===== src/rtl/bitpat_scan_ctrl.sv =====
// bitpat_scan_ctrl: loads pages, strobes matcher per block, drains true page numbers.
// Optional tpn_count output enabled by defining TPN_COUNT_EN.
module bitpat_scan_ctrl #(
  parameter int ARR_SIZE  = 288,
  parameter int P_SIZE    = 12,
  parameter int NOB       = 3,
  parameter int NOP_WIDTH = 5,
  parameter int NOB_WIDTH = 2,
  parameter int WAIT_CYC  = 2
) (
  input  logic                              clk,
  input  logic                              rst,
  input  logic                              pg_valid,
  output logic                              pg_ready,
  input  logic [P_SIZE-1:0]                 pg_data,
  input  logic [P_SIZE-1:0]                 pat1,
  input  logic [P_SIZE-1:0]                 pat2,
  input  logic [P_SIZE-1:0]                 pat3,
  input  logic [P_SIZE-1:0]                 pat4,
  output logic [ARR_SIZE-1:0]               a,
  output logic [P_SIZE-1:0]                 x1,
  output logic [P_SIZE-1:0]                 x2,
  output logic [P_SIZE-1:0]                 x3,
  output logic [P_SIZE-1:0]                 x4,
  output logic [NOB_WIDTH:0]                b_idx,
  output logic                              put_global_array,
  input  logic [NOP_WIDTH*(ARR_SIZE/P_SIZE)-1:0] g_tpn_arr,
  output logic                              tpn_valid,
  input  logic                              tpn_ready,
  output logic [NOP_WIDTH-1:0]              tpn_data,
  output logic                              tpn_last,
  output logic                              scan_done
`ifdef TPN_COUNT_EN
  ,
  output logic [NOP_WIDTH:0]                tpn_count
`endif
);
  localparam int NOP = ARR_SIZE / P_SIZE;
  localparam logic [NOP_WIDTH-1:0] SENT = '1;
  localparam logic [NOP_WIDTH-1:0] PC_LAST = NOP_WIDTH'(NOP - 1);
  localparam logic [NOB_WIDTH:0] B_LAST = (NOB_WIDTH+1)'(NOB - 1);
  typedef enum logic [2:0] {LOAD, PUT, WAIT, FINAL, FWAIT, CAPTURE, DRAIN} state_t;
  state_t state, nstate;
  logic [NOP_WIDTH-1:0] pc, e, cur, nxt;
  logic [7:0] wc;
  logic wc_end, hs;
  logic [NOP_WIDTH*NOP-1:0] cap;
  logic [NOP_WIDTH*(NOP+2)-1:0] capx;
  // Two trailing sentinels let e and e+1 index past the last entry without a range guard.
  assign capx = {{(2*NOP_WIDTH){1'b1}}, cap};
  assign cur = capx[e*NOP_WIDTH +: NOP_WIDTH];
  assign nxt = capx[(int'(e)+1)*NOP_WIDTH +: NOP_WIDTH];
  assign wc_end = wc == 8'(WAIT_CYC - 1);
  assign hs = tpn_valid && tpn_ready;
  always_ff @(posedge clk or posedge rst)
    if (rst) state <= LOAD;
    else state <= nstate;
  always_comb begin
    nstate = state;
    case (state)
      LOAD:    nstate = (pg_valid && pc == PC_LAST) ? PUT : LOAD;
      PUT:     nstate = WAIT;
      WAIT:    nstate = !wc_end ? WAIT : (b_idx < B_LAST) ? PUT : FINAL;
      FINAL:   nstate = FWAIT;
      FWAIT:   nstate = wc_end ? CAPTURE : FWAIT;
      CAPTURE: nstate = DRAIN;
      DRAIN:   nstate = (cur == SENT) ? LOAD : DRAIN;
      default: nstate = LOAD;
    endcase
  end
  always_comb begin
    pg_ready = state == LOAD;
    put_global_array = state == PUT || state == FINAL;
    tpn_valid = state == DRAIN && cur != SENT;
    tpn_data = cur;
    tpn_last = tpn_valid && nxt == SENT;
    scan_done = state == DRAIN && cur == SENT;
  end
  always_ff @(posedge clk or posedge rst)
    if (rst) begin
      a <= '0;
      x1 <= '0;
      x2 <= '0;
      x3 <= '0;
      x4 <= '0;
      b_idx <= '0;
      pc <= '0;
      wc <= '0;
      e <= '0;
      cap <= '0;
    end else begin
      wc <= ((state == WAIT || state == FWAIT) && !wc_end) ? wc + 1'b1 : '0;
      if (state == LOAD) begin
        b_idx <= '0;
        if (pg_valid) begin
          a[pc*P_SIZE +: P_SIZE] <= pg_data;
          pc <= (pc == PC_LAST) ? '0 : pc + 1'b1;
          if (pc == '0) begin
            x1 <= pat1;
            x2 <= pat2;
            x3 <= pat3;
            x4 <= pat4;
          end
        end
      end
      if (state == WAIT && wc_end && b_idx < B_LAST) b_idx <= b_idx + 1'b1;
      if (state == CAPTURE) begin
        cap <= g_tpn_arr;
        e <= '0;
      end
      if (hs) e <= e + 1'b1;
    end
`ifdef TPN_COUNT_EN
  always_ff @(posedge clk or posedge rst)
    if (rst) tpn_count <= '0;
    else if (state == CAPTURE) tpn_count <= '0;
    else if (hs) tpn_count <= tpn_count + 1'b1;
`endif
endmodule

===== config.mk =====
export PLATFORM = ihp-sg13g2
export DESIGN_NAME = bitpat_scan_ctrl
export DESIGN_NICKNAME = d
export VERILOG_FILES = /design/src/rtl/bitpat_scan_ctrl.sv
export SDC_FILE = /design/constraint.sdc
export NUM_CORES = 1
export LEC_CHECK = 0
export BUFFER_PORTS_ARGS = -buffer_cell sg13g2_buf_1
export CORE_AREA = 22 22 255 315
export CTS_BUF_LIST = sg13g2_buf_8
export DETAILED_ROUTE_END_ITERATION = 10
export DIE_AREA = 0 0 277 337
export PLACE_DENSITY = 0.95
export SYNTH_ARGS = -nofsm -noshare
export SYNTH_HDL_FRONTEND = slang
export SYNTH_SLANG_ARGS = --single-unit

===== constraint.sdc =====
create_clock -name clk -period 20.5 [get_ports clk]
set_input_delay 3.075 -clock clk [delete_from_list [all_inputs] [get_ports clk]]
set_output_delay 3.075 -clock clk [all_outputs]
set_load 0.01 [all_outputs]

# Yosys cells after proc, flatten, opt, wreduce, memory -nomap -nowiden
# Index checks and enable logic that the tools add are counted.
# totals
romBits	0
mem_count	0
latch_bits	0
ff_bits	480
in_bits	184
out_inout_bits	349
ramBits	0
# op_classes
n_bitwise	0
add_sub_neg	6
muxes	13
n_reduce_logical	17
shift	4
order_cmp	1
div_mod_pow	0
n_mul	3
eq_ne	11
# ops
op	n
$bwmux 288	1
$shift 12x34->288 const A	1
$shiftx 12x34->288	1
$shiftx 130x10->5	1
$shiftx 130x9->5	1
$neg 9->34	1
$pmux 3 s7	1
$eq 5x5->1 const B	3
$mux 5	3
$add 5x1->5 const B	2
$eq 3x3->1 const B	3
$mul 6x3->9 const B	1
$mux 3	3
$add 8x1->8 const B	1
$eq 8x1->1 const B	1
$logic_and 1x1->1	8
$mul 5x3->8 const B	1
$mux 8	1
$mul 5x2->7 const B	1
$add 5x1->6 const B	1
$eq 3x2->1 const B	2
$logic_not 5->1	1
$ne 5x5->1 const B	1
$mux 2	2
10 further kinds	13

# Depth between registers and ports, before layout
# Gate-level depths: netlist of the first run.
# depth
word_depth	6
mapped_depth	12

# Worst setup path before layout of the first run
# No wires, ideal clock.
# synth_path
path_kind	reg-to-output
startpoint	register e[1]
endpoint	output port tpn_last
t_arrival_ns	1.379
slack_ns	16.046
path_stages_with_launch	11
path_cell_list	dfrbpq_1 > buf_16 > buf_8 > mux2_1 > mux4_1 > a21oi_1 > nand3_1 > nand4_1 > buf_8 > and2_1 > nor2b_1
# synth_between
elab_chain_cells	5
elab_cells_between_ends	9
classes_between	1 x add/sub; 2 x mul; 2 x eq/ne; 2 x shift; 2 x reduce/logical
# synth_lines
item	line_no	text
start, declared	44	logic [NOP_WIDTH-1:0] pc, e, cur, nxt;
start signal, assigned	111	if (hs) e <= e + 1'b1;
$mul 5x3->8	51	assign cur = capx[e*NOP_WIDTH +: NOP_WIDTH];
$shiftx 130x9->5	51	
named net tpn_data[3]	30	output logic [NOP_WIDTH-1:0] tpn_data,
$ne 5x5->1	74	tpn_valid = state == DRAIN && cur != SENT;
$logic_and 1x1->1	74	
named net tpn_valid	28	output logic tpn_valid,
$logic_and 1x1->1	76	tpn_last = tpn_valid && nxt == SENT;
end, declared	31	output logic tpn_last,
# The timed path passes the listed nets, and every way through them passes these cells.

# Worst setup path after layout of the first run
# layout_path
startpoint	register e[1]
endpoint	output port scan_done
# layout_between
elab_chain_cells	4
# layout_lines
item	line_no	text
$mul 5x3->8	51	
$shiftx 130x9->5	51	
$eq 5x5->1	77	scan_done = state == DRAIN && cur == SENT;
$logic_and 1x1->1	77	
end, declared	32	output logic scan_done
# No other way between the ends.

==> impl_metrics.env, run 1 <==
export IMPL_status="finished with violations"
export IMPL_violations="max-fanout violations"
export IMPL_tns_ps=0
export IMPL_grt_max_degree=17
export IMPL_dpl_hpwl_um=80500
export IMPL_antenna_found_initial=0
export IMPL_wl_metal3_um=45500
export IMPL_cts_num_sinks=479
export IMPL_dr_pass1_iters=5
export IMPL_dp_cells=2295
export IMPL_tapcell_inserted=0
export IMPL_cp_end_kind="output pin"
export IMPL_io_pins=533
export IMPL_area_growth_pct=11.8
export IMPL_start_util_pct=59.1
export IMPL_vias=17200
export IMPL_cts_buffers=77
export IMPL_coreArea_um2=67800
export IMPL_ys_ff_latch=479
export IMPL_h_tree_depth=4
export IMPL_dieHeight_um=337
export IMPL_clkPwrFrac_pct=17.4
export IMPL_maxCapViolCount=0
export IMPL_grt_usage_pct=13.9
export IMPL_cts_hold_buf=0
export IMPL_worst_endpoint_arrival_ps=2870
export IMPL_setup_viol=0
export IMPL_gp_congestion=0.654
export IMPL_route_antenna_remaining_nets=0
export IMPL_internal_power_uw=2220
export IMPL_postPlaceCellArea_um2=42800
export IMPL_finalCritPeriodShare_pct=29.0
export IMPL_wl_metal2_um=49100
export IMPL_yosysWarnings=1
export IMPL_multi_input_area_um2=13900
export IMPL_crit_path_frequent_cell="buf_1"
export IMPL_critPathKind="reg -> out"
export IMPL_finalNetCount=2558
export IMPL_grt_ovfl_total=0
export IMPL_rsz0062_at_grt="false"
export IMPL_syn_area_per_cell_um2=23.0
export IMPL_timing_slew_headroom_pct=65.1
export IMPL_worstPathCellList="buf_1 > buf_1 > buf_1 > buf_1 > mux4_1 > or2_1 > nand4_1 > a221oi_1 > nand4_1 > buf_1 > nor2_1 > buf_1"
export IMPL_hp_class="reg -> reg"
export IMPL_io_buffers=531
export IMPL_grt_pass1_vias=16900
export IMPL_crit_fanout=8
export IMPL_insertedDiodeCount=0
export IMPL_root_buffer="buf_8"
export IMPL_grt_pass1_wl_um=146000
export IMPL_setup_worst_path_start_class="flip-flop"
export IMPL_clock_skew_ps=12.4
export IMPL_tightest_slew_ps=876
export IMPL_peakVddDrop_uv=1510
export IMPL_drv_slew=0
export IMPL_clock_latency_ps=340
export IMPL_p_leak_uw=1.79
export IMPL_cts_resized_gates=0
export IMPL_period_minus_slack_ps=5940
export IMPL_netSwitchingFraction_pct=26.8
export IMPL_worstPathRequired_ps=17430
export IMPL_synth_distinct_cells=40
export IMPL_wl_per_cell_um=43.1
export IMPL_finalPower_uw=3030
export IMPL_finalHoldViolCount=0
export IMPL_drt_iter0_markers=1530
export IMPL_syn_inst=1738
export IMPL_die_w_um=277
export IMPL_post_cts_repair_setup_buffers=0
export IMPL_num_fill_cells=2746
export IMPL_via_per_inst=7.23
export IMPL_yosysSeqAreaShare_pct=58.6
export IMPL_ff_latch_area_um2=23500
export IMPL_power_density_nw_per_um2=67.7
export IMPL_cts_path_max_buffers=3
export IMPL_stdcell_count=2377
export IMPL_wl_um=102000
export IMPL_synth_fp_nets=1922
export IMPL_clk_pin_slew_worst_paths_ps=30
export IMPL_pwr_share_seq_pct=56.5
export IMPL_comb_power_share_pct=26.1
export IMPL_synth_area_um2=40000
export IMPL_switchingPower_uw=810
export IMPL_rows=77
export IMPL_cts_tree="done"
export IMPL_drc=0
export IMPL_crit_path_top_delay_cell="dfrbpq_1"
export IMPL_drv_fanout=1
export IMPL_final_area_um2=44700
export IMPL_cpPeakStageDelay_ps=290
export IMPL_die_area_um2=93300
export IMPL_layout_drive_gt1_share_pct=5.05
export IMPL_fmax_mhz=168
export IMPL_metal4_length_um=7670
## cell families after synthesis
| logic type | after synthesis | share of synthesized area (%) |
|---|---|---|
| buffers and inverters | 202 | 6.69 |
| DFF | 479 | 58.6 |
| xor gates and xnor gates | 15 | 0.544 |
| other | 1 | 0.0181 |
| AOI/OAI and AO/OA | 189 | 4.54 |
| muxes | 417 | 20.2 |
| and+or+nand+nor | 435 | 9.44 |
## worst max-delay path: cells and delay by family (launching register included)
kind / cells / cell delay, ps
simple gates: 4 / 560
mux: 1 / 210
compound gates: 1 / 200
buf+inv: 6 / 1260
flops: 1 / 290
## Yosys cell counts (all sizes together)
library cell	instances	area share (%)
a21o	8	0.25
a21oi	73	1.7
a221oi	3	0.11
a22oi	32	0.87
and2	20	0.45
and3	3	0.095
and4	12	0.44
buf	172	6.2
dfrbpq	479	59
inv	30	0.44
mux2	392	18
mux4	25	2.4
nand2	82	1.5
nand2b	21	0.48
nand3	32	0.73
nand4	32	0.87
nor2	172	3.3
nor2b	11	0.26
nor3	18	0.46
nor4	11	0.33
o21ai	73	1.7
or2	19	0.44
or3	1	0.032
or4	1	0.036
tielo	1	0.018
xnor2	8	0.29
xor2	7	0.25
## state kept, by name, indices dropped and copies added, names as in the netlist
register  count
wc            8
pc            5
cap         120
e             5
x2           12
x3           12
x1           12
b_idx         2
a           288
x4           12
state         3
## area by class of cell
cell class              count  share of cell area [%]
flip-flops and latches    479                    52.4
multi-input cells        1056                    31.0
repair buffers            729                    11.8
clock buffers              81                    4.27
inverters                  30                   0.397
tie cells                   1                  0.0162
clock inverters             1                  0.0122
## power by group through the flow
stage | Combinational [µW] | Sequential [µW] | Clock [µW]
after global placement | 727 | 1700 | 0
after CTS | 775 | 1710 | 522
after detailed placement | 761 | 1710 | 0
after global routing | 839 | 1720 | 554
final | 792 | 1710 | 526
after floorplan | 613 | 1710 | 0
## per-stage QoR
step           hold slack (ps)  utilization, %  worst slack [ps]
2_1_floorplan              288               -              9170
3_3_place_gp               271            63.2             14980
3_5_place_dp               275            63.2             14850
4_1_cts                    285            66.0             14620
5_1_grt                    301            66.0             14380
6_report                   284            66.0             14560
## placed cells by master (no fill, tap or decap), types with 20 or more instances in the layout
cell and count:
buf_1 729, a21oi_1 73, nand2b_1 21, dfrbpq_1 479, nand2_1 79, mux4_1 25
nor2_1 151, nand4_1 32, a22oi_1 32, o21ai_1 73, inv_1 27, and2_1 20
mux2_1 389, nand3_1 32, buf_8 81, nor2_2 21
## layer usage
metal | track usage, % | vias up | part of all wire (%)
Metal5 | 0 | - | 0.12
Metal4 | 1.83 | 14 | 7.5
Metal3 | 21.4 | 997 | 44
Metal2 | 34.0 | 8434 | 48
Metal1 | - | 7735 | -
## final timing paths
path                                     from            endpoint  slack (ps)  cells past startpoint
max                          e[1]$_DFFE_PP0P_           scan_done       14560                     12
min                        a[185]$_DFFE_PP0P_  a[185]$_DFFE_PP0P_         280                      2
max reg2reg                state[2]$_DFF_PP0_   x1[1]$_DFFE_PP0P_       17440                     12
min reg2reg                a[185]$_DFFE_PP0P_  a[185]$_DFFE_PP0P_         280                      2
max in group asynchronous                 rst  a[247]$_DFFE_PP0P_       15480                     11
min in group asynchronous                 rst   x1[0]$_DFFE_PP0P_        3070                      2
Note: power is estimated with default switching activity, not from simulation.
==> run 2, diff against run 1 <==
Settings changed: ABC_AREA set to 1, CORE_AREA 22 22 255 315 to 22 22 276 342, DIE_AREA 0 0 277 337 to 0 0 298 364, PLACE_DENSITY 0.95 to 0.89.
Clock period 20.5 ns to 5.1 ns, I/O delays scaled along.
==> impl_metrics.env, run 2 <==
export IMPL_clock_latency_ps=360
export IMPL_r2r_end="e[1]$_DFFE_PP0P_"
export IMPL_tapcell_inserted=0
export IMPL_wl_per_cell_um=37.1
export IMPL_wl_um=105000
export IMPL_status="finished with violations"
export IMPL_ys_ff_latch=479
export IMPL_largest_register_ffs=288
export IMPL_yosysSeqAreaShare_pct=59.0
export IMPL_cp_depth=17
export IMPL_grt_usage_pct=12.3
export IMPL_post_cts_repair_setup_buffers=0
export IMPL_wl_metal2_um=46300
export IMPL_coreArea_um2=80600
export IMPL_setup_worst_path_start_class="flip-flop"
export IMPL_synth_top_cell_area_share_pct=59.0
export IMPL_fmax_mhz=275
export IMPL_maxCapViolCount=0
export IMPL_finalNetCount=3013
export IMPL_syn_inst=2147
export IMPL_clock_skew_ps=12.9
export IMPL_violations="max-fanout violations"
export IMPL_reg_top3="a (288), cap (120)"
export IMPL_dp_cells=2749
export IMPL_synth_area_um2=39800
export IMPL_final_cell_mix="buf_1, dfrbpq_1, nand2_1, nor2_1, mux2_1"
export IMPL_antenna_found_initial=0
export IMPL_yosysWarnings=1
export IMPL_drv_slew=0
export IMPL_worstPathRequired_ps=4340
export IMPL_via_per_inst=6.82
export IMPL_grt_max_degree=17
export IMPL_cts_path_max_buffers=3
export IMPL_finalHoldViolCount=0
export IMPL_mostFrequentLayoutCell="buf_1"
export IMPL_root_buffer="buf_8"
export IMPL_timing_rr_start="e[1]$_DFFE_PP0P_"
export IMPL_peakVddDrop_uv=5070
export IMPL_cts_hold_buf=0
export IMPL_dieHeight_um=364
export IMPL_worstPathCellList="buf_1 > nor2_1 > buf_1 > buf_1 > buf_1 > buf_1 > a22oi_1 > nand2_1 > nand2_1 > nand2_1 > nor2b_1 > nand2_1 > nor2b_1 > nand2_1 > nand2_1 > nor2_1 > buf_1"
export IMPL_p_leak_uw=2.53
export IMPL_route_antenna_remaining_nets=0
export IMPL_period_minus_slack_ps=3640
export IMPL_h_tree_depth=4
export IMPL_timing_slew_headroom_pct=78.5
export IMPL_rsz0062_at_grt="false"
export IMPL_io_buffers=531
export IMPL_tightest_slew_ps=539
export IMPL_cpPeakStageDelay_ps=310
export IMPL_dr_pass1_iters=5
export IMPL_grt_ovfl_total=0
export IMPL_die_area_um2=108000
export IMPL_grt_pass1_vias=18900
export IMPL_syn_area_per_cell_um2=18.5
export IMPL_drv_fanout=1
export IMPL_critPathLaunch="e[1]$_DFFE_PP0P_"
export IMPL_dpl_hpwl_um=85800
export IMPL_reg2reg_depth=18
export IMPL_netlist_top_cells_count="dfrbpq_1, nand2_1, nor2_1"
export IMPL_path_buf_inv=6
export IMPL_crit_path_top_delay_cell="nor2_1"
export IMPL_rows=84
export IMPL_synth_most_common_cell="dfrbpq_1"
export IMPL_endpoint="tpn_last"
export IMPL_io_pins=533
export IMPL_die_w_um=298
export IMPL_yosysTopAreaCell="dfrbpq_1"
export IMPL_worst_endpoint_arrival_ps=2880
export IMPL_vias=19300
export IMPL_finalCritPeriodShare_pct=71.4
export IMPL_insertedDiodeCount=0
export IMPL_top_register="a"
export IMPL_wl_metal3_um=50200
export IMPL_synth_fp_nets=2331
export IMPL_tns_ps=0
export IMPL_gp_congestion=0.668
export IMPL_cts_num_sinks=479
export IMPL_power_density_nw_per_um2=300
export IMPL_layout_drive_gt1_share_pct=5.19
export IMPL_critPathKind="reg -> out"
export IMPL_area_growth_pct=13.9
export IMPL_crit_family="buffers and inverters"
export IMPL_grt_pass1_wl_um=152000
export IMPL_hp_class="reg -> reg"
export IMPL_stdcell_count=2833
export IMPL_metal4_length_um=8050
export IMPL_drc=0
export IMPL_num_fill_cells=3915
export IMPL_cts_buffers=78
export IMPL_ys_flop_type="dfrbpq_1"
export IMPL_clk_pin_slew_worst_paths_ps=30
export IMPL_synth_area_top_cells="dfrbpq_1, mux2_1, nand2_1, nor2_1, o21ai_1"
export IMPL_holdCritStartpoint="a[279]$_DFFE_PP0P_"
export IMPL_start_util_pct=49.3
export IMPL_cts_resized_gates=0
export IMPL_cts_tree="done"
export IMPL_synth_distinct_cells=33
export IMPL_setup_viol=0
export IMPL_rrSetupSlack_ps=2270
export IMPL_drt_iter0_markers=1593
export IMPL_cp_end_kind="output pin"
export IMPL_crit_fanout=8
[run 2: routing by layer]
| layer | vias up | global-route usage, % | share of wire (%) |
|---|---|---|---|
| Metal2 | 9157 | 28.1 | 44 |
| Metal5 | - | 0.0728 | 0.52 |
| Metal4 | 67 | 1.25 | 7.7 |
| Metal1 | 8924 | - | - |
| Metal3 | 1181 | 20.7 | 48 |
[run 2: tightest hold or removal path: cells and delay by family (launching register included)]
kind | cells | cell delay, ps
DFF | 1 | 170
AOI/OAI and AO/OA | 1 | 40
and+or+nand+nor | 1 | 50
[run 2: layout make-up]
cell class	instances	area, µm²	area share, %
inverter	142	840	1.85
sequential	479	23500	51.8
multi-input combinational	1366	13500	29.9
clock buffer	81	1910	4.22
timing repair buffer	761	5520	12.2
tie	1	7.26	0.0160
clock inverter	3	27.2	0.0601
[run 2: kinds of logic (layout without fill, tap and decap cells)]
| logic type | count (synthesis) | after routing | synth area share (%) |
|---|---|---|---|
| AND/OR/NAND/NOR | 736 | 736 | 14.4 |
| flip-flops | 479 | 479 | 59.0 |
| AO/OA/AOI/OAI | 424 | 424 | 10.3 |
| buffers and inverters | 301 | 987 | 6.96 |
| multiplexers | 197 | 197 | 8.98 |
| XOR/XNOR | 9 | 9 | 0.328 |
| other | 1 | 1 | 0.0182 |
[run 2: worst min-delay path by stage]
stage | to | depth (start not counted)
after global placement | a[188]$_DFFE_PP0P_ | 2
after floorplan | wc[0]$_DFF_PP0_ | 1
after CTS | a[279]$_DFFE_PP0P_ | 2
final | a[279]$_DFFE_PP0P_ | 2
after detailed placement | a[158]$_DFFE_PP0P_ | 2
after global routing | a[189]$_DFFE_PP0P_ | 2
[run 2: report_power, final]
| group | total [µW] | internal [µW] | switching (µW) |
|---|---|---|---|
| clock | 2120 | 1170 | 945 |
| sequential | 7680 | 6970 | 710 |
| combinational | 3820 | 1300 | 2520 |
| total | 13600 | 9440 | 4170 |
[run 2: metrics by stage]
step           hold WS (ps)  setup WS [ps]  util [%]  total power (µW)  cell area [µm²]
3_3_place_gp            274           2100      53.8             11200            43400
5_1_grt                 303           1300      56.2             14100            45300
4_1_cts                 290           1550      56.2             13500            45300
6_report                292           1460      56.2             13600            45300
3_5_place_dp            281           1980      53.8             11400            43400
2_1_floorplan           260           77.8         -              9880            39800
